This run uses the ASAP7 PDK with modified .lib files. The gates' delay, capacitance and power values were changed, so the results differ from those of the original ASAP7. The other PDK files (.lef, .gds, wire RC) are unchanged.

[config.mk]
export PLATFORM = asap7
export DESIGN_NAME = apb_demux_timeout
export DESIGN_NICKNAME = d
export VERILOG_FILES = /design/src/rtl/apb_demux_timeout.sv
export SDC_FILE = /design/constraint.sdc
export NUM_CORES = 1
export LEC_CHECK = 0
export ABC_CLOCK_PERIOD_IN_PS = 390
export BC_NLDM_LIB_FILES = /design/modified/asap7sc7p5t_AO_RVT_FF_nldm_211120.lib /design/modified/asap7sc7p5t_INVBUF_RVT_FF_nldm_220122.lib /design/modified/asap7sc7p5t_OA_RVT_FF_nldm_211120.lib /design/modified/asap7sc7p5t_SIMPLE_RVT_FF_nldm_211120.lib /design/modified/asap7sc7p5t_SEQ_RVT_FF_nldm_220123.lib
export BUFFER_PORTS_ARGS = -buffer_cell BUFx2_ASAP7_75t_R
export CORE_MARGIN = 2.5
export CORE_UTILIZATION = 35
export CORNER = BC
export DETAILED_ROUTE_END_ITERATION = 12
export GPL_TIMING_DRIVEN = 0
export PLACE_DENSITY = 0.6
export SETUP_SLACK_MARGIN = 50.0
export SYNTH_ARGS = -nofsm -noshare
export SYNTH_HDL_FRONTEND = slang
export SYNTH_SLANG_ARGS = --single-unit
[constraint.sdc]
# times in ps, capacitances in fF
create_clock -name clk_i -period 390 [get_ports clk_i]
set_input_delay 19.5 -clock clk_i [delete_from_list [all_inputs] [get_ports clk_i]]
set_output_delay 19.5 -clock clk_i [all_outputs]
set_load 0.5 [all_outputs]
[src/rtl/apb_demux_timeout.sv]
// Registered APB 1-to-N demultiplexer: decodes the upstream address into one of
// NUM_SLAVES contiguous regions and answers misses and hung completers with PSLVERR.
module apb_demux_timeout #(
  parameter int                    ADDR_WIDTH     = 32,
  parameter int                    DATA_WIDTH     = 32,
  parameter int                    NUM_SLAVES     = 4,
  parameter int                    SLV_ADDR_BITS  = 12,
  parameter logic [ADDR_WIDTH-1:0] BASE_ADDR      = 32'h4000_0000,
  parameter int                    TIMEOUT_CYCLES = 16
) (
  input  logic                             clk_i,
  input  logic                             rst_i,
  input  logic [ADDR_WIDTH-1:0]            s_paddr_i,
  input  logic                             s_psel_i,
  input  logic                             s_penable_i,
  input  logic                             s_pwrite_i,
  input  logic [DATA_WIDTH-1:0]            s_pwdata_i,
  output logic                             s_pready_o,
  output logic                             s_pslverr_o,
  output logic [DATA_WIDTH-1:0]            s_prdata_o,
  output logic [ADDR_WIDTH-1:0]            m_paddr_o,
  output logic                             m_pwrite_o,
  output logic [DATA_WIDTH-1:0]            m_pwdata_o,
  output logic [NUM_SLAVES-1:0]            m_psel_o,
  output logic [NUM_SLAVES-1:0]            m_penable_o,
  input  logic [NUM_SLAVES-1:0]            m_pready_i,
  input  logic [NUM_SLAVES-1:0]            m_pslverr_i,
  input  logic [NUM_SLAVES*DATA_WIDTH-1:0] m_prdata_i,
  output logic                             timeout_o
);

  localparam int IW      = (NUM_SLAVES > 1) ? $clog2(NUM_SLAVES) : 1;
  localparam int CW      = (TIMEOUT_CYCLES > 0) ? $clog2(TIMEOUT_CYCLES + 1) : 1;
  localparam int TMO_LIM = (TIMEOUT_CYCLES > 0) ? TIMEOUT_CYCLES - 1 : 0;

  typedef enum logic [2:0] {
    ST_IDLE   = 3'd0,
    ST_SETUP  = 3'd1,
    ST_ACCESS = 3'd2,
    ST_RESP   = 3'd3,
    ST_ERR    = 3'd4
  } state_e;

  state_e                  state_r, state_s;
  logic [ADDR_WIDTH-1:0]   addr_r, addr_s;
  logic                    write_r, write_s;
  logic [DATA_WIDTH-1:0]   wdata_r, wdata_s;
  logic [IW-1:0]           idx_r, idx_s;
  logic [DATA_WIDTH-1:0]   rdata_r, rdata_s;
  logic                    slverr_r, slverr_s;
  logic                    tmo_r, tmo_s;
  logic [CW-1:0]           cnt_r, cnt_s;

  logic [ADDR_WIDTH-1:0]   off_s, idx_full_s;
  logic                    hit_s, setup_s, rdy_s, tmo_hit_s;
  logic [NUM_SLAVES-1:0]   sel_vec_s;

  logic                    s_pready_r, s_pready_s;
  logic                    s_pslverr_r, s_pslverr_s;
  logic [DATA_WIDTH-1:0]   s_prdata_r, s_prdata_s;
  logic [ADDR_WIDTH-1:0]   m_paddr_r, m_paddr_s;
  logic                    m_pwrite_r, m_pwrite_s;
  logic [DATA_WIDTH-1:0]   m_pwdata_r, m_pwdata_s;
  logic [NUM_SLAVES-1:0]   m_psel_r, m_psel_s;
  logic [NUM_SLAVES-1:0]   m_penable_r, m_penable_s;
  logic                    timeout_r, timeout_s;

  // Address decode and selected-completer status
  always_comb begin
    off_s      = s_paddr_i - BASE_ADDR;
    idx_full_s = off_s >> SLV_ADDR_BITS;
    hit_s      = (s_paddr_i >= BASE_ADDR) && (idx_full_s < ADDR_WIDTH'(NUM_SLAVES));
    setup_s    = s_psel_i & ~s_penable_i;
    rdy_s      = m_pready_i[idx_r];
    tmo_hit_s  = (TIMEOUT_CYCLES != 0) && (cnt_r == CW'(TMO_LIM));
  end

  // Next-state logic; a psel&penable seen in IDLE is a protocol violation and is ignored
  always_comb begin
    state_s = state_r;
    case (state_r)
      ST_IDLE: begin
        if (setup_s) begin
          state_s = hit_s ? ST_SETUP : ST_ERR;
        end else begin
          state_s = ST_IDLE;
        end
      end
      ST_SETUP:  state_s = ST_ACCESS;
      ST_ACCESS: begin
        if (rdy_s || tmo_hit_s) begin
          state_s = ST_RESP;
        end else begin
          state_s = ST_ACCESS;
        end
      end
      ST_RESP:   state_s = ST_IDLE;
      ST_ERR:    state_s = ST_IDLE;
      default:   state_s = ST_IDLE;
    endcase
  end

  // Transfer capture and watchdog; ready in the limit cycle takes priority over abort
  always_comb begin
    addr_s   = addr_r;
    write_s  = write_r;
    wdata_s  = wdata_r;
    idx_s    = idx_r;
    rdata_s  = rdata_r;
    slverr_s = slverr_r;
    tmo_s    = tmo_r;
    cnt_s    = cnt_r;
    case (state_r)
      ST_IDLE: begin
        if (setup_s) begin
          addr_s   = s_paddr_i;
          write_s  = s_pwrite_i;
          wdata_s  = s_pwdata_i;
          idx_s    = idx_full_s[IW-1:0];
          rdata_s  = '0;
          slverr_s = 1'b0;
          tmo_s    = 1'b0;
        end else begin
          tmo_s    = 1'b0;
        end
      end
      ST_SETUP: cnt_s = '0;
      ST_ACCESS: begin
        if (rdy_s) begin
          rdata_s  = write_r ? '0 : m_prdata_i[int'(idx_r)*DATA_WIDTH +: DATA_WIDTH];
          slverr_s = m_pslverr_i[idx_r];
          tmo_s    = 1'b0;
        end else if (tmo_hit_s) begin
          rdata_s  = '0;
          slverr_s = 1'b1;
          tmo_s    = 1'b1;
        end else begin
          cnt_s    = cnt_r + CW'(1);
        end
      end
      default: cnt_s = cnt_r;
    endcase
  end

  // Output values for the coming state, registered alongside it
  always_comb begin
    for (int k = 0; k < NUM_SLAVES; k++) begin
      sel_vec_s[k] = (idx_s == IW'(k));
    end
    s_pready_s  = 1'b0;
    s_pslverr_s = 1'b0;
    s_prdata_s  = '0;
    m_paddr_s   = '0;
    m_pwrite_s  = 1'b0;
    m_pwdata_s  = '0;
    m_psel_s    = '0;
    m_penable_s = '0;
    timeout_s   = 1'b0;
    case (state_s)
      ST_SETUP: begin
        m_psel_s   = sel_vec_s;
        m_paddr_s  = addr_s;
        m_pwrite_s = write_s;
        m_pwdata_s = wdata_s;
      end
      ST_ACCESS: begin
        m_psel_s    = sel_vec_s;
        m_penable_s = sel_vec_s;
        m_paddr_s   = addr_s;
        m_pwrite_s  = write_s;
        m_pwdata_s  = wdata_s;
      end
      ST_RESP: begin
        s_pready_s  = 1'b1;
        s_pslverr_s = slverr_s;
        s_prdata_s  = rdata_s;
        timeout_s   = tmo_s;
      end
      ST_ERR: begin
        s_pready_s  = 1'b1;
        s_pslverr_s = 1'b1;
      end
      default: s_pready_s = 1'b0;
    endcase
  end

  // State register
  always_ff @(posedge clk_i) begin
    if (rst_i) begin
      state_r <= ST_IDLE;
    end else begin
      state_r <= state_s;
    end
  end

  // Datapath and output registers
  always_ff @(posedge clk_i) begin
    if (rst_i) begin
      addr_r      <= '0;
      write_r     <= 1'b0;
      wdata_r     <= '0;
      idx_r       <= '0;
      rdata_r     <= '0;
      slverr_r    <= 1'b0;
      tmo_r       <= 1'b0;
      cnt_r       <= '0;
      s_pready_r  <= 1'b0;
      s_pslverr_r <= 1'b0;
      s_prdata_r  <= '0;
      m_paddr_r   <= '0;
      m_pwrite_r  <= 1'b0;
      m_pwdata_r  <= '0;
      m_psel_r    <= '0;
      m_penable_r <= '0;
      timeout_r   <= 1'b0;
    end else begin
      addr_r      <= addr_s;
      write_r     <= write_s;
      wdata_r     <= wdata_s;
      idx_r       <= idx_s;
      rdata_r     <= rdata_s;
      slverr_r    <= slverr_s;
      tmo_r       <= tmo_s;
      cnt_r       <= cnt_s;
      s_pready_r  <= s_pready_s;
      s_pslverr_r <= s_pslverr_s;
      s_prdata_r  <= s_prdata_s;
      m_paddr_r   <= m_paddr_s;
      m_pwrite_r  <= m_pwrite_s;
      m_pwdata_r  <= m_pwdata_s;
      m_psel_r    <= m_psel_s;
      m_penable_r <= m_penable_s;
      timeout_r   <= timeout_s;
    end
  end

  assign s_pready_o  = s_pready_r;
  assign s_pslverr_o = s_pslverr_r;
  assign s_prdata_o  = s_prdata_r;
  assign m_paddr_o   = m_paddr_r;
  assign m_pwrite_o  = m_pwrite_r;
  assign m_pwdata_o  = m_pwdata_r;
  assign m_psel_o    = m_psel_r;
  assign m_penable_o = m_penable_r;
  assign timeout_o   = timeout_r;

endmodule

[asap7_excerpts/config.mk]
# From asap7/config.mk (excerpt)
# The design's config.mk overrides what is set with ?=.
export DONT_USE_CELLS          = *x1p*_ASAP7* *xp*_ASAP7*
export DONT_USE_CELLS          += SDF* ICG*
export PLACE_DENSITY ?= 0.60
export MIN_ROUTING_LAYER       ?= M2
export MIN_CLK_ROUTING_LAYER   ?= M4
export MAX_ROUTING_LAYER       ?= M7
[asap7_excerpts/tech.lef]
# From asap7/lef/asap7_tech_1x_201209.lef (excerpt)
LAYER M1
  TYPE ROUTING ;
  DIRECTION VERTICAL ;
  PITCH 0.036 ;
  WIDTH 0.018 ;
END M1
LAYER M2
  TYPE ROUTING ;
  DIRECTION HORIZONTAL ;
  WIDTH 0.018 ;
  PITCH 0.045 0.036 ;
END M2
LAYER M3
  TYPE ROUTING ;
  DIRECTION VERTICAL ;
  PITCH 0.036 ;
  WIDTH 0.018 ;
END M3
LAYER M4
  TYPE ROUTING ;
  DIRECTION HORIZONTAL ;
  PITCH 0.048 ;
  WIDTH 0.024 ;
END M4
LAYER M5
  TYPE ROUTING ;
  DIRECTION VERTICAL ;
  PITCH 0.048 ;
  WIDTH 0.024 ;
END M5
LAYER M6
  TYPE ROUTING ;
  DIRECTION HORIZONTAL ;
  PITCH 0.064 ;
  WIDTH 0.032 ;
END M6
LAYER M7
  TYPE ROUTING ;
  DIRECTION VERTICAL ;
  PITCH 0.064 ;
  WIDTH 0.032 ;
  TYPE ROUTING ;
  DIRECTION VERTICAL ;
END M7
# From asap7/lef/asap7sc7p5t_28_R_1x_220121a.lef (excerpt)
SITE asap7sc7p5t
  CLASS CORE ;
  SIZE 0.054 BY 0.270 ;
END asap7sc7p5t
[asap7_excerpts/setRC.tcl]
# From asap7/setRC.tcl (excerpt)
# Resistance in kohm and capacitance in fF, per um of wire. Final timing uses extracted values instead.
set_layer_rc -layer M2 -resistance 4.62311E-02 -capacitance 1.84542E-01
set_layer_rc -layer M3 -resistance 3.63251E-02 -capacitance 1.53955E-01
set_layer_rc -layer M4 -resistance 2.03083E-02 -capacitance 1.89434E-01
set_layer_rc -layer M5 -resistance 1.93005E-02 -capacitance 1.71593E-01
set_layer_rc -layer M6 -resistance 1.18619E-02 -capacitance 1.76146E-01
set_layer_rc -layer M7 -resistance 1.25311E-02 -capacitance 1.47030E-01
set_wire_rc -signal -resistance 3.23151E-02 -capacitance 1.73323E-01
set_wire_rc -clock -resistance 5.13971E-02 -capacitance 1.44549E-01
[asap7_excerpts/modified/cells.lib]
/* modified .lib (not the original values) */
/* Excerpt of the modified library that the flow read. Cells: for some kinds of gate, the type with
   the most total area after synthesis of run 1. Some cells of the worst setup path after layout of
   run 1 are included. Some of that path's arcs have their delay table, with only the index points
   near the path's slews and loads. Of an arc's conditions, only those that set its delay on the
   path are kept. Further tables are examples, with their first few index points only. All files
   have the units and conditions of the first. Other cells, attributes and tables are omitted. */
/* /design/modified/asap7sc7p5t_AO_RVT_FF_nldm_211120.lib (modified) */
library (asap7sc7p5t_AO_RVT_FF_nldm_211120) {
  delay_model : table_lookup;
  capacitive_load_unit (1,ff);
  leakage_power_unit : "1pW";
  time_unit : "1ps";
  voltage_unit : "1V";
  nom_voltage : 0.77;
  lu_table_template (delay_template_7x7_x1) {
    variable_1 : input_net_transition;
    variable_2 : total_output_net_capacitance;
  }
  cell (AO21x1_ASAP7_75t_R) {
    area : 0.08748;
    leakage_power () {
      value : 44.2882;
    }
    pin (Y) {
      direction : output;
      function : "(A1 * A2) + (B)";
      max_capacitance : 46.08;
    }
    pin (A1) {
      direction : input;
      capacitance : 0.620008;
    }
    pin (A2) {
      direction : input;
      capacitance : 0.634173;
    }
    pin (B) {
      direction : input;
      capacitance : 0.634463;
    }
  }
  cell (AOI211x1_ASAP7_75t_R) {
    area : 0.17496;
    pin (Y) {
      direction : output;
      function : "(!A1 * !B * !C) + (!A2 * !B * !C)";
      max_capacitance : 46.08;
      timing () {
        related_pin : "B";
        timing_sense : negative_unate;
        timing_type : combinational;
        when : "(!A1 * A2 * !C)";
        cell_rise (delay_template_7x7_x1) {
          index_1 ("20, 40, 80");
          index_2 ("5.76, 11.52");
          values ( \
            "54.2804, 90.9419", \
            "62.4171, 99.2948", \
            "76.2501, 115.632" \
          );
        }
      }
    }
    pin (A1) {
      direction : input;
      capacitance : 0.91577;
    }
    pin (A2) {
      direction : input;
      capacitance : 0.997;
    }
    pin (B) {
      direction : input;
      capacitance : 0.975073;
    }
    pin (C) {
      direction : input;
      capacitance : 1.05968;
    }
  }
}
/* /design/modified/asap7sc7p5t_INVBUF_RVT_FF_nldm_220122.lib (modified) */
library (asap7sc7p5t_INVBUF_RVT_FF_nldm_211120) {
  lu_table_template (delay_template_7x7_x1) {
    variable_1 : input_net_transition;
    variable_2 : total_output_net_capacitance;
  }
  power_lut_template (power_template_7x7_x1) {
    variable_1 : input_transition_time;
    variable_2 : total_output_net_capacitance;
  }
  cell (BUFx2_ASAP7_75t_R) {
    area : 0.0729;
    leakage_power () {
      value : 54.7965;
    }
    pin (Y) {
      direction : output;
      function : "A";
      max_capacitance : 92.16;
    }
    pin (A) {
      direction : input;
      capacitance : 0.732843;
    }
  }
  cell (BUFx6f_ASAP7_75t_R) {
    area : 0.1458;
    pin (Y) {
      direction : output;
      function : "A";
      max_capacitance : 184.32;
      timing () {
        related_pin : "A";
        timing_sense : positive_unate;
        timing_type : combinational;
        cell_rise (delay_template_7x7_x1) {
          index_1 ("10, 20");
          index_2 ("5.76, 11.52");
          values ( \
            "15.8898, 19.093", \
            "18.7001, 21.9172" \
          );
        }
      }
    }
    pin (A) {
      direction : input;
      capacitance : 1.69311;
    }
  }
  cell (INVx1_ASAP7_75t_R) {
    area : 0.04374;
    leakage_power () {
      value : 26.093;
    }
    pin (Y) {
      direction : output;
      function : "!A";
      max_capacitance : 46.08;
      timing () {
        related_pin : "A";
        timing_sense : negative_unate;
        timing_type : combinational;
        cell_fall (delay_template_7x7_x1) {
          index_1 ("10, 20, 40");
          index_2 ("5.76, 11.52");
          values ( \
            "24.2657, 42.1952", \
            "28.6864, 46.4878", \
            "36.7874, 55.2243" \
          );
        }
      }
      internal_power () {
        related_pin : "A";
        rise_power (power_template_7x7_x1) {
          index_1 ("5, 10, 20");
          index_2 ("0.72, 1.44, 2.88");
          values ( \
            "0.173287, 0.178469, 0.182722", \
            "0.166845, 0.169964, 0.173121", \
            "0.169095, 0.170314, 0.171331" \
          );
        }
      }
    }
    pin (A) {
      direction : input;
      capacitance : 0.875156;
    }
  }
}
/* /design/modified/asap7sc7p5t_OA_RVT_FF_nldm_211120.lib (modified) */
library (asap7sc7p5t_OA_RVT_FF_nldm_211120) {
  lu_table_template (delay_template_7x7_x1) {
    variable_1 : input_net_transition;
    variable_2 : total_output_net_capacitance;
  }
  power_lut_template (power_template_7x7_x1) {
    variable_1 : input_transition_time;
    variable_2 : total_output_net_capacitance;
  }
  cell (OA21x2_ASAP7_75t_R) {
    area : 0.10206;
    leakage_power () {
      value : 98.2662;
    }
    pin (Y) {
      direction : output;
      function : "(A1 * B) + (A2 * B)";
      max_capacitance : 92.16;
      timing () {
        related_pin : "A2";
        timing_sense : positive_unate;
        timing_type : combinational;
        cell_rise (delay_template_7x7_x1) {
          index_1 ("5, 10, 20, 40, 80, 160");
          index_2 ("1.44, 2.88");
          values ( \
            "16.2793, 18.9965", \
            "17.7541, 20.4708", \
            "20.6711, 23.3808", \
            "24.662, 27.4424", \
            "29.9481, 32.7745", \
            "36.5121, 39.5886" \
          );
        }
      }
      internal_power () {
        related_pin : "B";
        when : "(!A1 * A2)";
        rise_power (power_template_7x7_x1) {
          index_1 ("5, 10, 20");
          index_2 ("1.44, 2.88");
          values ( \
            "0.245421, 0.256779", \
            "0.238752, 0.249356", \
            "0.233376, 0.240964" \
          );
        }
      }
    }
    pin (A1) {
      direction : input;
      capacitance : 0.803864;
    }
    pin (A2) {
      direction : input;
      capacitance : 0.843037;
    }
    pin (B) {
      direction : input;
      capacitance : 0.827217;
    }
  }
}
/* /design/modified/asap7sc7p5t_SIMPLE_RVT_FF_nldm_211120.lib (modified) */
library (asap7sc7p5t_SIMPLE_RVT_FF_nldm_250407) {
  lu_table_template (delay_template_7x7) {
    variable_1 : input_net_transition;
    variable_2 : total_output_net_capacitance;
  }
  cell (AND2x2_ASAP7_75t_R) {
    area : 0.08748;
    cell_leakage_power : 51.1781;
    leakage_power () {
      value : 51.1781;
    }
    pin (Y) {
      direction : output;
      function : "(A * B)";
      max_capacitance : 92.16;
      timing () {
        related_pin : "A";
        timing_sense : positive_unate;
        timing_type : combinational;
        cell_rise (delay_template_7x7) {
          index_1 ("5, 10, 20");
          index_2 ("1.44, 2.88, 5.76");
          values ( \
            "14.3666, 16.8266, 21.0701", \
            "15.3255, 17.7832, 22.0211", \
            "17.0369, 19.5076, 23.758" \
          );
        }
      }
    }
    pin (A) {
      direction : input;
      capacitance : 0.712564;
    }
    pin (B) {
      direction : input;
      capacitance : 0.727034;
    }
  }
  cell (NAND2x1_ASAP7_75t_R) {
    area : 0.08748;
    cell_leakage_power : 43.8137;
    leakage_power () {
      value : 43.8137;
    }
    pin (Y) {
      direction : output;
      function : "(!A) + (!B)";
      max_capacitance : 46.08;
      timing () {
        related_pin : "A";
        timing_sense : negative_unate;
        timing_type : combinational;
        cell_rise (delay_template_7x7) {
          index_1 ("5, 10, 20");
          index_2 ("0.72, 1.44");
          values ( \
            "7.21209, 9.0742", \
            "8.7364, 10.6096", \
            "11.4337, 13.6625" \
          );
        }
      }
    }
    pin (A) {
      direction : input;
      capacitance : 1.4782;
    }
    pin (B) {
      direction : input;
      capacitance : 1.48035;
    }
  }
  cell (NOR2x1_ASAP7_75t_R) {
    area : 0.08748;
    cell_leakage_power : 35.7809;
    leakage_power () {
      value : 35.7809;
    }
    pin (Y) {
      direction : output;
      function : "(!A * !B)";
      max_capacitance : 46.08;
      timing () {
        related_pin : "A";
        timing_sense : negative_unate;
        timing_type : combinational;
        cell_rise (delay_template_7x7) {
          index_1 ("5, 10");
          index_2 ("0.72, 1.44, 2.88");
          values ( \
            "7.41358, 9.47765, 13.5147", \
            "8.74522, 10.8752, 14.9324" \
          );
        }
      }
    }
    pin (A) {
      direction : input;
      capacitance : 1.11123;
    }
    pin (B) {
      direction : input;
      capacitance : 1.12627;
    }
  }
  cell (OR5x1_ASAP7_75t_R) {
    area : 0.11664;
    cell_leakage_power : 27.8308;
    leakage_power () {
      value : 27.8308;
    }
    pin (Y) {
      direction : output;
      function : "(A) + (B) + (C) + (D) + (E)";
      max_capacitance : 46.08;
      timing () {
        related_pin : "A";
        timing_sense : positive_unate;
        timing_type : combinational;
        cell_rise (delay_template_7x7) {
          index_1 ("5, 10");
          index_2 ("0.72, 1.44");
          values ( \
            "18.7139, 22.0575", \
            "21.0853, 24.4284" \
          );
        }
      }
    }
    pin (A) {
      direction : input;
      capacitance : 0.765909;
    }
    pin (B) {
      direction : input;
      capacitance : 0.705345;
    }
    pin (C) {
      direction : input;
      capacitance : 0.70264;
    }
    pin (D) {
      direction : input;
      capacitance : 0.703188;
    }
    pin (E) {
      direction : input;
      capacitance : 0.758226;
    }
  }
}
/* /design/modified/asap7sc7p5t_SEQ_RVT_FF_nldm_220123.lib (modified) */
library (asap7sc7p5t_SEQ_RVT_FF_nldm_220123) {
  lu_table_template (delay_template_7x7) {
    variable_1 : input_net_transition;
    variable_2 : total_output_net_capacitance;
  }
  power_lut_template (passive_power_template_7x1) {
    variable_1 : input_transition_time;
  }
  cell (DFFHQNx1_ASAP7_75t_R) {
    area : 0.2916;
    leakage_power () {
      value : 119.051;
    }
    pin (QN) {
      direction : output;
      function : "IQN";
      max_capacitance : 46.08;
      timing () {
        related_pin : "CLK";
        timing_sense : non_unate;
        timing_type : rising_edge;
        cell_rise (delay_template_7x7) {
          index_1 ("5, 10, 20");
          index_2 ("2.88, 5.76");
          values ( \
            "50.1888, 60.9464", \
            "52.0052, 62.787", \
            "55.0714, 65.8308" \
          );
        }
      }
    }
    pin (CLK) {
      direction : input;
      capacitance : 0.678613;
      internal_power () {
        when : "(!D * !QN)";
        fall_power (passive_power_template_7x1) {
          index_1 ("5, 10, 20");
          values ( \
            "0.875926, 0.868855, 0.862562" \
          );
        }
      }
    }
    pin (D) {
      direction : input;
      capacitance : 0.807755;
    }
    ff (IQN,IQNN) {
      clocked_on : "CLK";
      next_state : "!D";
    }
  }
}
(results with the modified .lib)
# Yosys cells after proc, flatten, opt, wreduce, memory -nomap -nowiden
# Index checks and enable logic that the tools add are counted.
word_totals:
  register_bits: 217
  in_bits: 205
  output_inout_bits: 108
  word_cells: 85
op_classes:
  addsub: 2
  order_cmp: 3
  n_eq_ne: 12
  shift: 1
  muxes: 33
  bitwise: 5
  reduce_logical: 11
op_table:
  columns: ["cell", "n"]
  rows:
  - ["32-bit 2-to-1 mux", 8]
  - ["128-bit by 8-bit variable part select with 32-bit output", 1]
  - ["32-bit one-hot mux with 2 select lines", 1]
  - ["32-bit by 31-bit >= comparator with 1-bit output, second input constant", 1]
  - ["32-bit by 31-bit subtractor with 32-bit output, second input constant", 1]
  - ["20-bit by 3-bit < comparator with 1-bit output, second input constant", 1]
  - ["1-bit 2-to-1 mux", 11]
  - ["5-bit 2-to-1 mux", 2]
  - ["5-bit one-hot mux with 2 select lines", 1]
  - ["2-bit OR reduction", 5]
  - ["3-bit by 2-bit == test with 1-bit output, second input constant", 3]
  - ["3-bit one-hot mux with 3 select lines", 1]
  - ["3-bit by 1-bit == test with 1-bit output, second input constant", 2]
  - ["3-bit 2-to-1 mux", 2]
  - ["1-bit one-hot mux with 2 select lines", 3]
  - ["5-bit by 1-bit adder with 5-bit output, second input constant", 1]
  - ["5-bit by 4-bit == test with 1-bit output, second input constant", 1]
  - ["1-bit binary-select mux with 2-bit select", 2]
  - ["2-bit == test, second input constant", 2]
  - ["2-bit 2-to-1 mux", 2]
  - ["2-bit != test, second input constant", 2]
  - ["1-bit NOT", 4]
  - ["3-bit == test, second input constant", 1]
  - ["3-bit logical NOT", 1]
  - ["other kinds (8)", 8]

# Logic depth before layout (Yosys ltp)
# Gate-level depths: netlist of run 1.
depth:
  ltp_word: 10
  depth_mapped: 9
  ltp_nobuf: 5

# Worst setup path after synthesis of run 1
# Ideal clock, no wire load.
synth_timing:
  path_kind: "register -> register"
  startpoint: "reg cnt_r[0]"
  endpoint: "reg m_paddr_r[10], in the netlist m_paddr_o[10]"
  setup_ps: 9.5
  t_arrival_ps: 278.8
  required_ps: 380.5
  path_slack_ps: 101.7
  stages_incl_launch_ff: 9
  n_path_buf: 3
  synth_period_minus_slack_ps: 288.3
  path_cell_list: "DFFHQNx1 > OR3x1 > OR3x1 > OA21x2 > BUFx6f > OA21x2 > BUFx3 > BUFx3 > OA21x2"
synth_between:
  elab_chain_len: 8
  word_cells_on_any_way: 9
  cone_classes: "eq/ne (3); mux (2); bitwise (1); reduce/logical (3)"
synth_lines:
  columns: ["item", "line_no", "text"]
  rows:
  - ["start, declared", "52", "logic [CW-1:0] cnt_r, cnt_s;"]
  - ["start signal, assigned", "224", "cnt_r <= cnt_s;"]
  - ["5-bit by 4-bit == test with 1-bit output (*)", "75", "tmo_hit_s = (TIMEOUT_CYCLES != 0) && (cnt_r == CW'(TMO_LIM));"]
  - ["1-bit logical OR (*)", "91", "if (rdy_s || tmo_hit_s) begin"]
  - ["1-bit 2-to-1 mux (*)", "91", null]
  - ["3-bit one-hot mux with 3 select lines (*)", "81", "case (state_r)"]
  - ["3-bit by 2-bit == test with 1-bit output or 3-bit by 1-bit == test with 1-bit output (tied branches)", "159", "case (state_s)"]
  - ["2-bit OR reduction (no source line) (*)", null, null]
  - ["1-bit NOT (no source line) (*)", null, null]
  - ["2-bit OR reduction (no source line) (*)", null, null]
  - ["end signal, assigned", "228", "m_paddr_r <= m_paddr_s;"]
  - ["end, declared", "61", "logic [ADDR_WIDTH-1:0] m_paddr_r, m_paddr_s;"]
# Every way passes the cells marked *; elsewhere a longest branch is shown, timed or not.
# A chain may end at the register's enable or synchronous reset.

# Worst setup path after layout of run 1
layout_timing:
  startpoint: "reg idx_r[1]"
  endpoint: "reg m_pwdata_r[16], in the netlist m_pwdata_o[16]"
layout_between:
  elab_chain_len: 9
  word_cells_on_any_way: 10
  cone_classes: "eq/ne (2); mux (4); bitwise (1); reduce/logical (3)"
layout_lines:
  columns: ["item", "line_no", "text"]
  rows:
  - ["start, declared", "48", "logic [IW-1:0] idx_r, idx_s;"]
  - ["start signal, assigned", "220", "idx_r <= idx_s;"]
  - ["1-bit binary-select mux with 2-bit select (*)", "74", "rdy_s = m_pready_i[idx_r];"]
  - ["1-bit 2-to-1 mux (implied by the code) (*)", "74", null]
  - ["1-bit logical OR (*)", "91", null]
  - ["1-bit 2-to-1 mux (*)", "91", null]
  - ["3-bit one-hot mux with 3 select lines (*)", "81", null]
  - ["3-bit by 2-bit == test with 1-bit output or 3-bit by 1-bit == test with 1-bit output (tied branches)", "159", null]
  - ["2-bit OR reduction (no source line) (*)", null, null]
  - ["1-bit NOT (no source line) (*)", null, null]
  - ["2-bit OR reduction (no source line) (*)", null, null]
  - ["end signal, assigned", "230", "m_pwdata_r <= m_pwdata_s;"]
  - ["end, declared", "63", "logic [DATA_WIDTH-1:0] m_pwdata_r, m_pwdata_s;"]
# Every way passes the cells marked *; elsewhere a longest branch is shown, timed or not. The select of a mux whose other input is x is not followed.

# The excerpt's cells in the synthesized netlist of run 1
synth_cells_by_type:
  columns: ["cell", "n", "total_area_um2"]
  rows:
  - ["DFFHQNx1", 216, 62.986]
  - ["OA21x2", 137, 13.982]
  - ["INVx1", 223, 9.754]
  - ["AND2x2", 78, 6.823]
  - ["NAND2x1", 70, 6.124]
  - ["AO21x1", 69, 6.036]
  - ["NOR2x1", 67, 5.861]
  - ["BUFx2", 73, 5.322]
  - ["OR5x1", 37, 4.316]
  - ["AOI211x1", 3, 0.525]
  - ["BUFx6f", 2, 0.292]
  - ["other types (16)", 183, 20.397]
  - ["total", 1158, 142.417]

# Worst setup path after layout of run 1, arc by arc
# Extracted parasitics: loads include the wires, and delays are computed at the effective capacitance, not at the whole load.
layout_launch:
  path_kind: "register -> register"
  launch_clk_at_ps: 85.5
layout_path_arcs:
  columns: ["cell", "arc", "edges", "wire_delay_in_ps", "in_slew_ps", "fanout", "output_load_fF", "arc_delay_ps", "out_arrival_ps"]
  rows:
  - ["DFFHQNx1", "CLK to QN", "rise to rise", 0.0, 15.8, 2, 3.26, 55.0, 140.5]
  - ["INVx1", "A to Y", "rise to fall", 0.6, 33.8, 8, 6.95, 37.6, 178.8]
  - ["AOI211x1", "B to Y", "fall to rise", 0.4, 55.6, 6, 6.31, 71.1, 250.3]
  - ["OA21x2", "A2 to Y", "rise to rise", 0.4, 112.5, 1, 1.71, 33.1, 283.9]
  - ["BUFx6f", "A to Y", "rise to rise", 0.1, 12.7, 10, 10.71, 18.9, 302.8]
  - ["OA21x2", "A2 to Y", "rise to rise", 0.8, 16.6, 1, 1.37, 19.5, 323.1]
  - ["BUFx3", "A to Y", "rise to rise", 0.2, 9.7, 10, 11.91, 24.6, 347.9]
  - ["BUFx3", "A to Y", "rise to rise", 2.6, 32.0, 10, 10.88, 29.3, 379.7]
  - ["OA21x2", "A2 to Y", "rise to rise", 2.0, 29.7, 1, 0.99, 21.7, 403.5]
layout_capture:
  t_arrival_ps: 403.6
  required_ps: 463.4
  path_slack_ps: 59.8

(results with the modified .lib)
==> results of run 1 <==
## critical path: stages (launching register included)
cell      delay, ps
DFFHQNx1         55
INVx1            38
AOI211x1         71
OA21x2           33
BUFx6f           19
OA21x2           20
BUFx3            25
BUFx3            29
OA21x2           22
## sequential cells by signal (all words and copies together) (netlist names), 4 cells and up
register and cells:
addr_r 32, cnt_r 5, m_paddr_o 32, m_penable_o 4, m_psel_o 4, m_pwdata_o 32
rdata_r 32, s_prdata_o 32, wdata_r 32
## repair_timing
item | CTS | global route
endpoints found under the setup margin | 0 | 30
endpoints found under the hold margin | 139 | 3
hold buffers | 193 | 3
gates resized for setup | 0 | 0
## layout make-up
class,instances,share of cell area
Sequential cell,216,0.3318
Tap cell,146,0.02243
Multi-Input combinational cell,629,0.3302
Clock buffer,40,0.03157
Inverter,224,0.05170
Buffer,89,0.03664
Clock inverter,2,0.0009218
Timing Repair Buffer,507,0.1947
## power by group
group / internal (µW) / total [µW] / switching [µW]
logic: 117 / 253 / 136
clock network: 275 / 646 / 371
registers: 1020 / 1030 / 6.02
total: 1410 / 1930 / 513
## worst max path at each step
| stage | start | endpoint | cells after the start | slack, ps |
|---|---|---|---|---|
| after floorplan | cnt_r[0] | m_paddr_o[10] | 8 | 102 |
| after global placement | idx_r[1] | m_pwdata_o[16] | 8 | 62 |
| after detailed placement | idx_r[1] | m_pwdata_o[16] | 8 | 65 |
| after CTS | idx_r[1] | m_pwdata_o[16] | 8 | 65 |
| after global routing | idx_r[1] | m_pwdata_o[18] | 8 | 51 |
| final | idx_r[1] | m_pwdata_o[16] | 8 | 60 |
## logic make-up after synthesis
family,count (synthesis),share of synthesized area
buffers and inverters,313,0.1177
AO/OA/AOI/OAI,324,0.2415
AND/OR/NAND/NOR,305,0.1985
flip-flops,216,0.4423
## cells in the final DEF, fill, tap and decap left out, types with 22 or more instances in the layout
master / n
BUFx8: 22
OA211x2: 72
INVx1: 223
NAND2x1: 70
DFFHQNx1: 216
NOR2x1: 67
AO21x1: 69
OAI21x1: 37
AND3x1: 35
BUFx2: 586
OR5x1: 37
OA21x2: 137
AND2x2: 78
## cell usage after synthesis
cell	number	area share
NOR3x2	1	0.0020
OA211x2	72	0.059
OR2x2	3	0.0018
BUFx6f	2	0.0020
OAI21x1	37	0.030
AND4x1	2	0.0014
AO211x2	3	0.0049
BUFx3	10	0.0061
OR5x1	37	0.030
NOR2x1	67	0.041
DFFHQNx1	216	0.44
BUFx2	73	0.037
OA21x2	137	0.098
NAND2x1	70	0.043
INVx1	223	0.068
OR2x6	1	0.0012
AND3x1	35	0.021
AOI211x1	3	0.0037
AND5x1	2	0.0016
AO221x1	3	0.0031
NOR3x1	1	0.0011
INVx2	1	0.00041
OR4x1	4	0.0029
BUFx4f	4	0.0033
AO21x1	69	0.042
OR3x1	4	0.0025
AND2x2	78	0.048
## per-stage QoR
stage	area, µm²	hold WS, ps	util	power (µW)	worst slack, ps
final	189.8	4.448	0.4794	1925	59.84
after detailed placement	169.3	54.76	0.4277	1274	64.74
after global placement	169.3	54.76	0.4277	1273	62.20
after CTS	189.6	0.03930	0.4788	1934	65.17
after floorplan	142.4	47.29	-	1210	101.7
after global routing	189.8	0.2948	0.4794	1971	51.43
## per-layer routing
| metal | part of all wire | up-vias | wire length, µm | track usage |
|---|---|---|---|---|
| M1 | - | 4819 | - | - |
| M2 | 0.38 | 6114 | 1644 | 0.1630 |
| M3 | 0.41 | 710 | 1808 | 0.1433 |
| M4 | 0.16 | 165 | 688 | 0.05927 |
| M5 | 0.055 | 0 | 241 | 0.02800 |
| M6 | 0 | 0 | 0 | 0 |
| M7 | 0 | - | 0 | 0 |
==> flow_metrics.env, run 1 <==
export IMPL_root_buffer="BUFx4"
export IMPL_cts_buffer_depth=3
export IMPL_avgSynthCellArea_um2=0.1230
export IMPL_via_per_inst=6.372
export IMPL_hold_class="in -> reg"
export IMPL_ant_nets=0
export IMPL_clock_sinks=216
export IMPL_grt_first_pass_wirelength_um=6397
export IMPL_port_buffers=311
export IMPL_slew_headroom=0.6363
export IMPL_grt_start_max_net_pins=13
export IMPL_end_kind="register"
export IMPL_hpwl_um=3409
export IMPL_period_minus_slack_ps=330.2
export IMPL_start_kind="register"
export IMPL_ys_ff_latch=216
export IMPL_die_height_um=25.17
export IMPL_ys_types=27
export IMPL_fmax_mhz=3029
export IMPL_core_area_um2=395.9
export IMPL_grt_pass1_vias=11309
export IMPL_r2r_end="m_pwdata_o[16]"
export IMPL_crit_required_ps=463
export IMPL_area_growth_pct=33.27
export IMPL_cts_clk_slew_worst_paths_ps=16
export IMPL_diodes=0
export IMPL_finalHoldViolCount=0
export IMPL_p_leak_uw=0.08795
export IMPL_grt_overflow=0
export IMPL_drt_iter0_drc=153
export IMPL_synth_area_um2=142.4
export IMPL_stdcell_count=1853
export IMPL_grtUsageTotal=0.07970
export IMPL_path_class="reg -> reg"
export IMPL_status="complete, no violations"
export IMPL_p_per_area_nw_per_um2=10140
export IMPL_synth_fp_nets=1363
export IMPL_die_x_um=25.17
export IMPL_min_path_cells=5
export IMPL_seq_area_um2=62.99
export IMPL_slew_viol_final=0
export IMPL_yosysSeqAreaShare=0.4423
export IMPL_place_inst=1615
export IMPL_r2r_slack_ps=60
export IMPL_min_to="idx_r[0]"
export IMPL_worstMarginPinSlew_ps=116.4
export IMPL_setup_violations=0
export IMPL_syn_inst=1158
export IMPL_rsz0062_at_grt="no"
export IMPL_setup_tns_ps=0
export IMPL_num_io_pins=313
export IMPL_fp_dieArea_um2=633.6
export IMPL_post_cts_setup_buffers=0
export IMPL_cts_tree="built"
export IMPL_drc_errors=0
export IMPL_r2r_cells=8
export IMPL_gp_congestion=0.5499
export IMPL_fin_crit_sh=0.8466
export IMPL_h_tree_depth=1
export IMPL_peakVddDrop_v=0.003177
export IMPL_multi_input_area_um2=62.66
export IMPL_insertion_delay_ps=86
export IMPL_fp_row_count=73
export IMPL_wl_um=4382
export IMPL_drive_gt1_frac=0.5472
export IMPL_min_from="s_paddr_i[12]"
export IMPL_rr_startpoint="idx_r[1]"
export IMPL_fill_cells=2085
export IMPL_max_cap_viol_count=0
export IMPL_cts_buffers=25
export IMPL_nets=1897
export IMPL_critPathArrivalTime_ps=404
export IMPL_ys_warn_count=1
export IMPL_vias=11808
export IMPL_finClkSkew_ps=6.689
export IMPL_wl_per_cell_um=2.365
export IMPL_start_util=0.3597
export IMPL_cp_max_fo=10
export IMPL_first_pass_iters=4
Note: power is estimated with default switching activity, not from simulation.
==> run 2, diff against run 1 <==
ABC_CLOCK_PERIOD_IN_PS = 280   (was 390)
PLACE_DENSITY = 0.63   (was 0.6)
clock period = 280 ps   (was 390 ps; I/O delays follow)
(results with the modified .lib)
==> run 2 against run 1 <==
  * The run now ends with setup timing unresolved
  * Final area grew 11%
  * Cell count grew 9.0%
  * Maximum frequency grew 17%
  * Critical path depth grew 3
  * Clock skew grew 1.6 ps
  * Non-clock buffer count grew 168
  * Sequential power grew 39%
  * Via count grew 10%
  * Total power grew 42%
  * Sequential share of layout area shrank 3.2 points
  * First-iteration DRC count grew 64%
  * Register-to-register slack lost 61 ps
==> flow_metrics.env, run 2 (same netlist as run 1, synthesis figures left out) <==
export IMPL_path_class="reg -> reg"
export IMPL_finalHoldViolCount=0
export IMPL_gp_congestion=0.5523
export IMPL_hpwl_um=3372
export IMPL_port_buffers=311
export IMPL_p_per_area_nw_per_um2=13000
export IMPL_final_common_cell="BUFx2"
export IMPL_nets=2065
export IMPL_root_buffer="BUFx4"
export IMPL_worstMarginPinSlew_ps=75.60
export IMPL_h_tree_depth=1
export IMPL_most_common_layout_cells="660 x BUFx2, 221 x INVx1, 210 x DFFHQNx1, 137 x OA21x2, 72 x OA211x2"
export IMPL_rr_startpoint="idx_r[0]"
export IMPL_fin_crit_sh=1.004
export IMPL_via_per_inst=6.455
export IMPL_crit_required_ps=356
export IMPL_hold_class="in -> reg"
export IMPL_worstPathCellList="BUFx6f > AND2x4 > AOI211x1 > BUFx3 > OA21x2 > BUFx6f > OA21x2 > BUFx6f > BUFx6f > BUFx12f > OA21x2"
export IMPL_period_minus_slack_ps=281.0
export IMPL_insertion_delay_ps=89
export IMPL_cts_buffer_depth=3
export IMPL_wl_um=4764
export IMPL_violations="setup timing"
export IMPL_drive_gt1_frac=0.5985
export IMPL_ant_nets=0
export IMPL_cts_buffers=25
export IMPL_setup_violations=17
export IMPL_final_util=0.5315
export IMPL_drt_iter0_drc=251
export IMPL_p_leak_uw=0.1018
export IMPL_place_inst=1615
export IMPL_drc_errors=0
export IMPL_slew_viol_final=0
export IMPL_core_area_um2=395.9
export IMPL_grt_overflow=0
export IMPL_fill_cells=1917
export IMPL_crit_buf_inv=6
export IMPL_clock_sinks=216
export IMPL_setup_ws_ps=-1.047
export IMPL_critPathArrivalTime_ps=357
export IMPL_startpoint="idx_r[0]"
export IMPL_max_cap_viol_count=0
export IMPL_min_from="m_pslverr_i[0]"
export IMPL_cts_tree="built"
export IMPL_first_pass_iters=4
export IMPL_cp_slowest_cell="DFFHQNx2"
export IMPL_finalPower_uw=2736
export IMPL_rsz0062_at_grt="yes"
export IMPL_area_growth_pct=47.76
export IMPL_finClkSkew_ps=8.326
export IMPL_grt_start_max_net_pins=14
export IMPL_start_util=0.3597
export IMPL_die_height_um=25.17
export IMPL_fp_row_count=73
export IMPL_num_io_pins=313
export IMPL_stdcell_count=2019
export IMPL_status="complete, but fails checks"
export IMPL_vias=13032
export IMPL_grt_first_pass_wirelength_um=6919
export IMPL_crit_path_frequent_cell="BUFx6f"
export IMPL_diodes=0
export IMPL_cpLargestDelayFamily="buffers and inverters"
export IMPL_slew_headroom=0.7638
export IMPL_end_kind="register"
export IMPL_r2r_slack_ps=-1
export IMPL_start_kind="register"
export IMPL_cts_clk_slew_worst_paths_ps=16
export IMPL_fmax_mhz=3558
export IMPL_fp_dieArea_um2=633.6
export IMPL_grt_pass1_vias=12281
export IMPL_die_x_um=25.17
export IMPL_cp_max_fo=10
export IMPL_grtUsageTotal=0.08569
export IMPL_slowest_delay_ps=63
export IMPL_peakVddDrop_v=0.005074
export IMPL_wl_per_cell_um=2.360
==> run 2: worst register-to-register path, stage delays in order, from the launching register on <==
cell and delay (ps):
DFFHQNx2 63, BUFx6f 25, AND2x4 15, AOI211x1 17, BUFx3 21, OA21x2 19
BUFx6f 16, OA21x2 19, BUFx6f 18, BUFx6f 19, BUFx12f 17, OA21x2 20
==> run 2: path summary, 6_finish.rpt <==
check / end / cells past startpoint
worst max-delay path: m_pwdata_o[23] / 11
worst min-delay path: slverr_r / 6
worst max register to register: m_pwdata_o[23] / 11
worst min register to register: m_paddr_o[13] / 2
==> run 2: layout make-up <==
class / count / area (µm²) / share of cell area
clock buffer: 35 / 5.336 / 0.02536
inverter: 224 / 9.856 / 0.04684
multi-input combinational: 629 / 63.76 / 0.3030
tap: 146 / 4.257 / 0.02023
timing repair buffer: 675 / 52.05 / 0.2473
sequential: 216 / 63.07 / 0.2997
buffer: 89 / 11.66 / 0.05543
clock inverter: 5 / 0.4374 / 0.002079
==> run 2: metrics by stage <==
stage / hold slack (ps) / setup slack, ps / TNS, ps / area [µm²]
3_5_place_dp: 53.21 / -26.41 / -3079 / 170.5
5_1_grt: 0.1887 / -7.722 / -398.9 / 210.4
4_1_cts: 0.02141 / 1.686 / 0 / 204.5
3_3_place_gp: 52.64 / -28.59 / -3222 / 170.5
2_1_floorplan: 40.72 / 4.507 / 0 / 143.6
6_report: 3.244 / -1.047 / -7.263 / 210.4
==> run 2: power by group <==
part           switching (µW)  total (µW)  leakage [µW]  internal [µW]
logic                     218         427        0.0704            209
registers                9.75        1430        0.0283           1420
clock network             525         879       0.00310            353
==> run 2: what timing repair did <==
item | 4_1_cts | 5_1_grt
gates resized for setup | 80 | 95
pin swaps | 18 | 51
setup buffers | 19 | 8
hold buffers | 316 | 2
cloned | 7 | 12
setup endpoints to repair | 209 | 210
hold endpoints to repair | 202 | 2
==> run 2: routing by layer <==
metal	track usage	up-vias	wire, µm
M1	-	5153	-
M2	0.1739	6777	1695
M3	0.1623	910	2108
M4	0.05264	190	674
M5	0.03215	2	285
M6	0	0	0
M7	0	-	0
==> run 3, diff against run 2 <==
ABC_CLOCK_PERIOD_IN_PS = 236   (was 280)
clock period = 236 ps   (was 280 ps; I/O delays follow)
(results with the modified .lib)
==> run 3 against run 2 <==
  * Combinational power increased by 26%
  * Critical endpoint is now rdata_r[12]
  * Via count increased by 1.1%
  * Register-to-register slack got worse by 43 ps
  * Setup slack got worse by 43 ps
  * Sequential cell count unchanged
  * Largest cell class is now non-clock buffers
  * The run still ends with setup timing unresolved
  * Clock power increased by 17%
==> flow_metrics.env, run 3 (same netlist as run 1, synthesis figures left out) <==
export IMPL_status="complete, but fails checks"
export IMPL_violations="setup timing"
export IMPL_cts_buffer_depth=3
export IMPL_clock_sinks=216
export IMPL_hold_class="in -> reg"
export IMPL_wl_per_cell_um=2.370
export IMPL_die_height_um=25.17
export IMPL_period_minus_slack_ps=280.5
export IMPL_finClkSkew_ps=7.091
export IMPL_p_per_area_nw_per_um2=15130
export IMPL_grt_overflow=0
export IMPL_wl_m4_um=658
export IMPL_stdcell_count=2047
export IMPL_slew_viol_final=0
export IMPL_p_sw_uw=890.6
export IMPL_critPathArrivalTime_ps=357
export IMPL_fin_crit_sh=1.188
export IMPL_p_int_uw=2376
export IMPL_fp_row_count=73
export IMPL_cts_tree="built"
export IMPL_finalHoldViolCount=0
export IMPL_start_util=0.3597
export IMPL_insertion_delay_ps=87
export IMPL_cp_max_fo=10
export IMPL_p_leak_uw=0.1059
export IMPL_place_inst=1615
export IMPL_h_tree_depth=1
export IMPL_root_buffer="BUFx4"
export IMPL_port_buffers=311
export IMPL_hpwl_um=3373
export IMPL_p_seq_frac=0.520
export IMPL_p_comb_frac=0.164
export IMPL_path_class="reg -> reg"
export IMPL_grt_first_pass_wirelength_um=7030
export IMPL_first_pass_iters=4
export IMPL_setup_tns_ps=-6657
export IMPL_area_growth_pct=51.58
export IMPL_cts_clk_slew_worst_paths_ps=17
export IMPL_gp_congestion=0.5498
export IMPL_drt_iter0_drc=182
export IMPL_drc_errors=0
export IMPL_core_area_um2=395.9
export IMPL_r2r_cells=7
export IMPL_max_cap_viol_count=0
export IMPL_vias=13174
export IMPL_setup_violations=208
export IMPL_dr_wl_m3_um=2192
export IMPL_slew_headroom=0.7540
export IMPL_ant_nets=0
export IMPL_fmax_mhz=3566
export IMPL_num_io_pins=313
export IMPL_grtUsageTotal=0.08715
export IMPL_swShare=0.2726
export IMPL_grt_start_max_net_pins=13
export IMPL_diodes=0
export IMPL_start_kind="register"
export IMPL_crit_required_ps=313
export IMPL_rsz0062_at_grt="yes"
export IMPL_die_x_um=25.17
export IMPL_final_common_cell="BUFx2"
export IMPL_worstMarginPinSlew_ps=78.73
export IMPL_fin_hold_ws_ps=4.036
export IMPL_drive_gt1_frac=0.6097
export IMPL_drt_m2_wl_um=1740
export IMPL_setup_ws_ps=-44.47
export IMPL_via_per_inst=6.436
export IMPL_clock_power_share=0.316
export IMPL_grt_pass1_vias=12475
export IMPL_wl_um=4852
export IMPL_peakVddDrop_v=0.006854
export IMPL_most_common_layout_cells="675 x BUFx2, 221 x INVx1, 211 x DFFHQNx1, 137 x OA21x2, 74 x AND2x2"
export IMPL_nets=2090
export IMPL_fp_dieArea_um2=633.6
export IMPL_min_path_cells=6
export IMPL_cts_buffers=24
export IMPL_end_kind="register"
==> run 3: area by class of cell <==
type / instances / area [µm²]
well taps: 146 / 4.257
clock inverters: 1 / 0.08748
flip-flops and latches: 216 / 63.06
fillers: 1846 / 180.1
multi-input cells: 629 / 64.22
plain buffers: 89 / 13.33
repair buffers: 701 / 55.29
clock buffers: 41 / 5.774
inverters: 224 / 9.856
==> run 3: through the flow <==
stage | total power (µW) | worst slack, ps | area, µm² | util
global placement | 2121 | -77.37 | 172.2 | 0.4350
detailed placement | 2122 | -75.81 | 172.2 | 0.4350
CTS | 3258 | -42.20 | 212.7 | 0.5372
finish | 3266 | -44.47 | 215.9 | 0.5452
floorplan | 2017 | -39.48 | 145.3 | -
global route | 3343 | -49.25 | 215.9 | 0.5452
==> run 3: power by group through the flow <==
stage	sequential, µW	combinational [µW]	clock (µW)
3_3_place_gp	1750	367	0
6_report	1700	536	1030
5_1_grt	1700	555	1090
2_1_floorplan	1750	263	0
3_5_place_dp	1750	368	0
4_1_cts	1700	515	1050
==> run 3: per-layer routing <==
layer  vias up  global-route usage  part of all wire
M1        5206                   -                 -
M2        6928              0.1787              0.36
M3         877              0.1681              0.45
M4         163             0.05047              0.14
M5           0             0.02949             0.054
M6           0                   0                 0
M7           -                   0                 0
==> run 3: path summary, 6_finish.rpt <==
check / startpoint / endpoint / slack, ps
min: m_prdata_i[108] / s_prdata_o[12] / 4
min reg2reg: addr_r[13] / m_paddr_o[13] / 52
max: idx_r[0] / rdata_r[12] / -44
max reg2reg: idx_r[0] / rdata_r[12] / -44
==> run 3: what timing repair did <==
action                                 CTS  global route
hold buffers                           326             3
resized for setup                      149            39
endpoints found under the hold margin  205             4
setup buffers                           31             3
setup endpoints to repair              215           216
cloned                                  21             6
pin swaps                               48            47
==> run 3: worst max-delay path, stage by stage, from the launching register on <==
cell and delay, ps:
DFFHQNx1 57, INVx2 24, AOI211x1 37, BUFx3 36, BUFx6f 23, OR5x1 55, OAI21x1 13, OA21x2 21
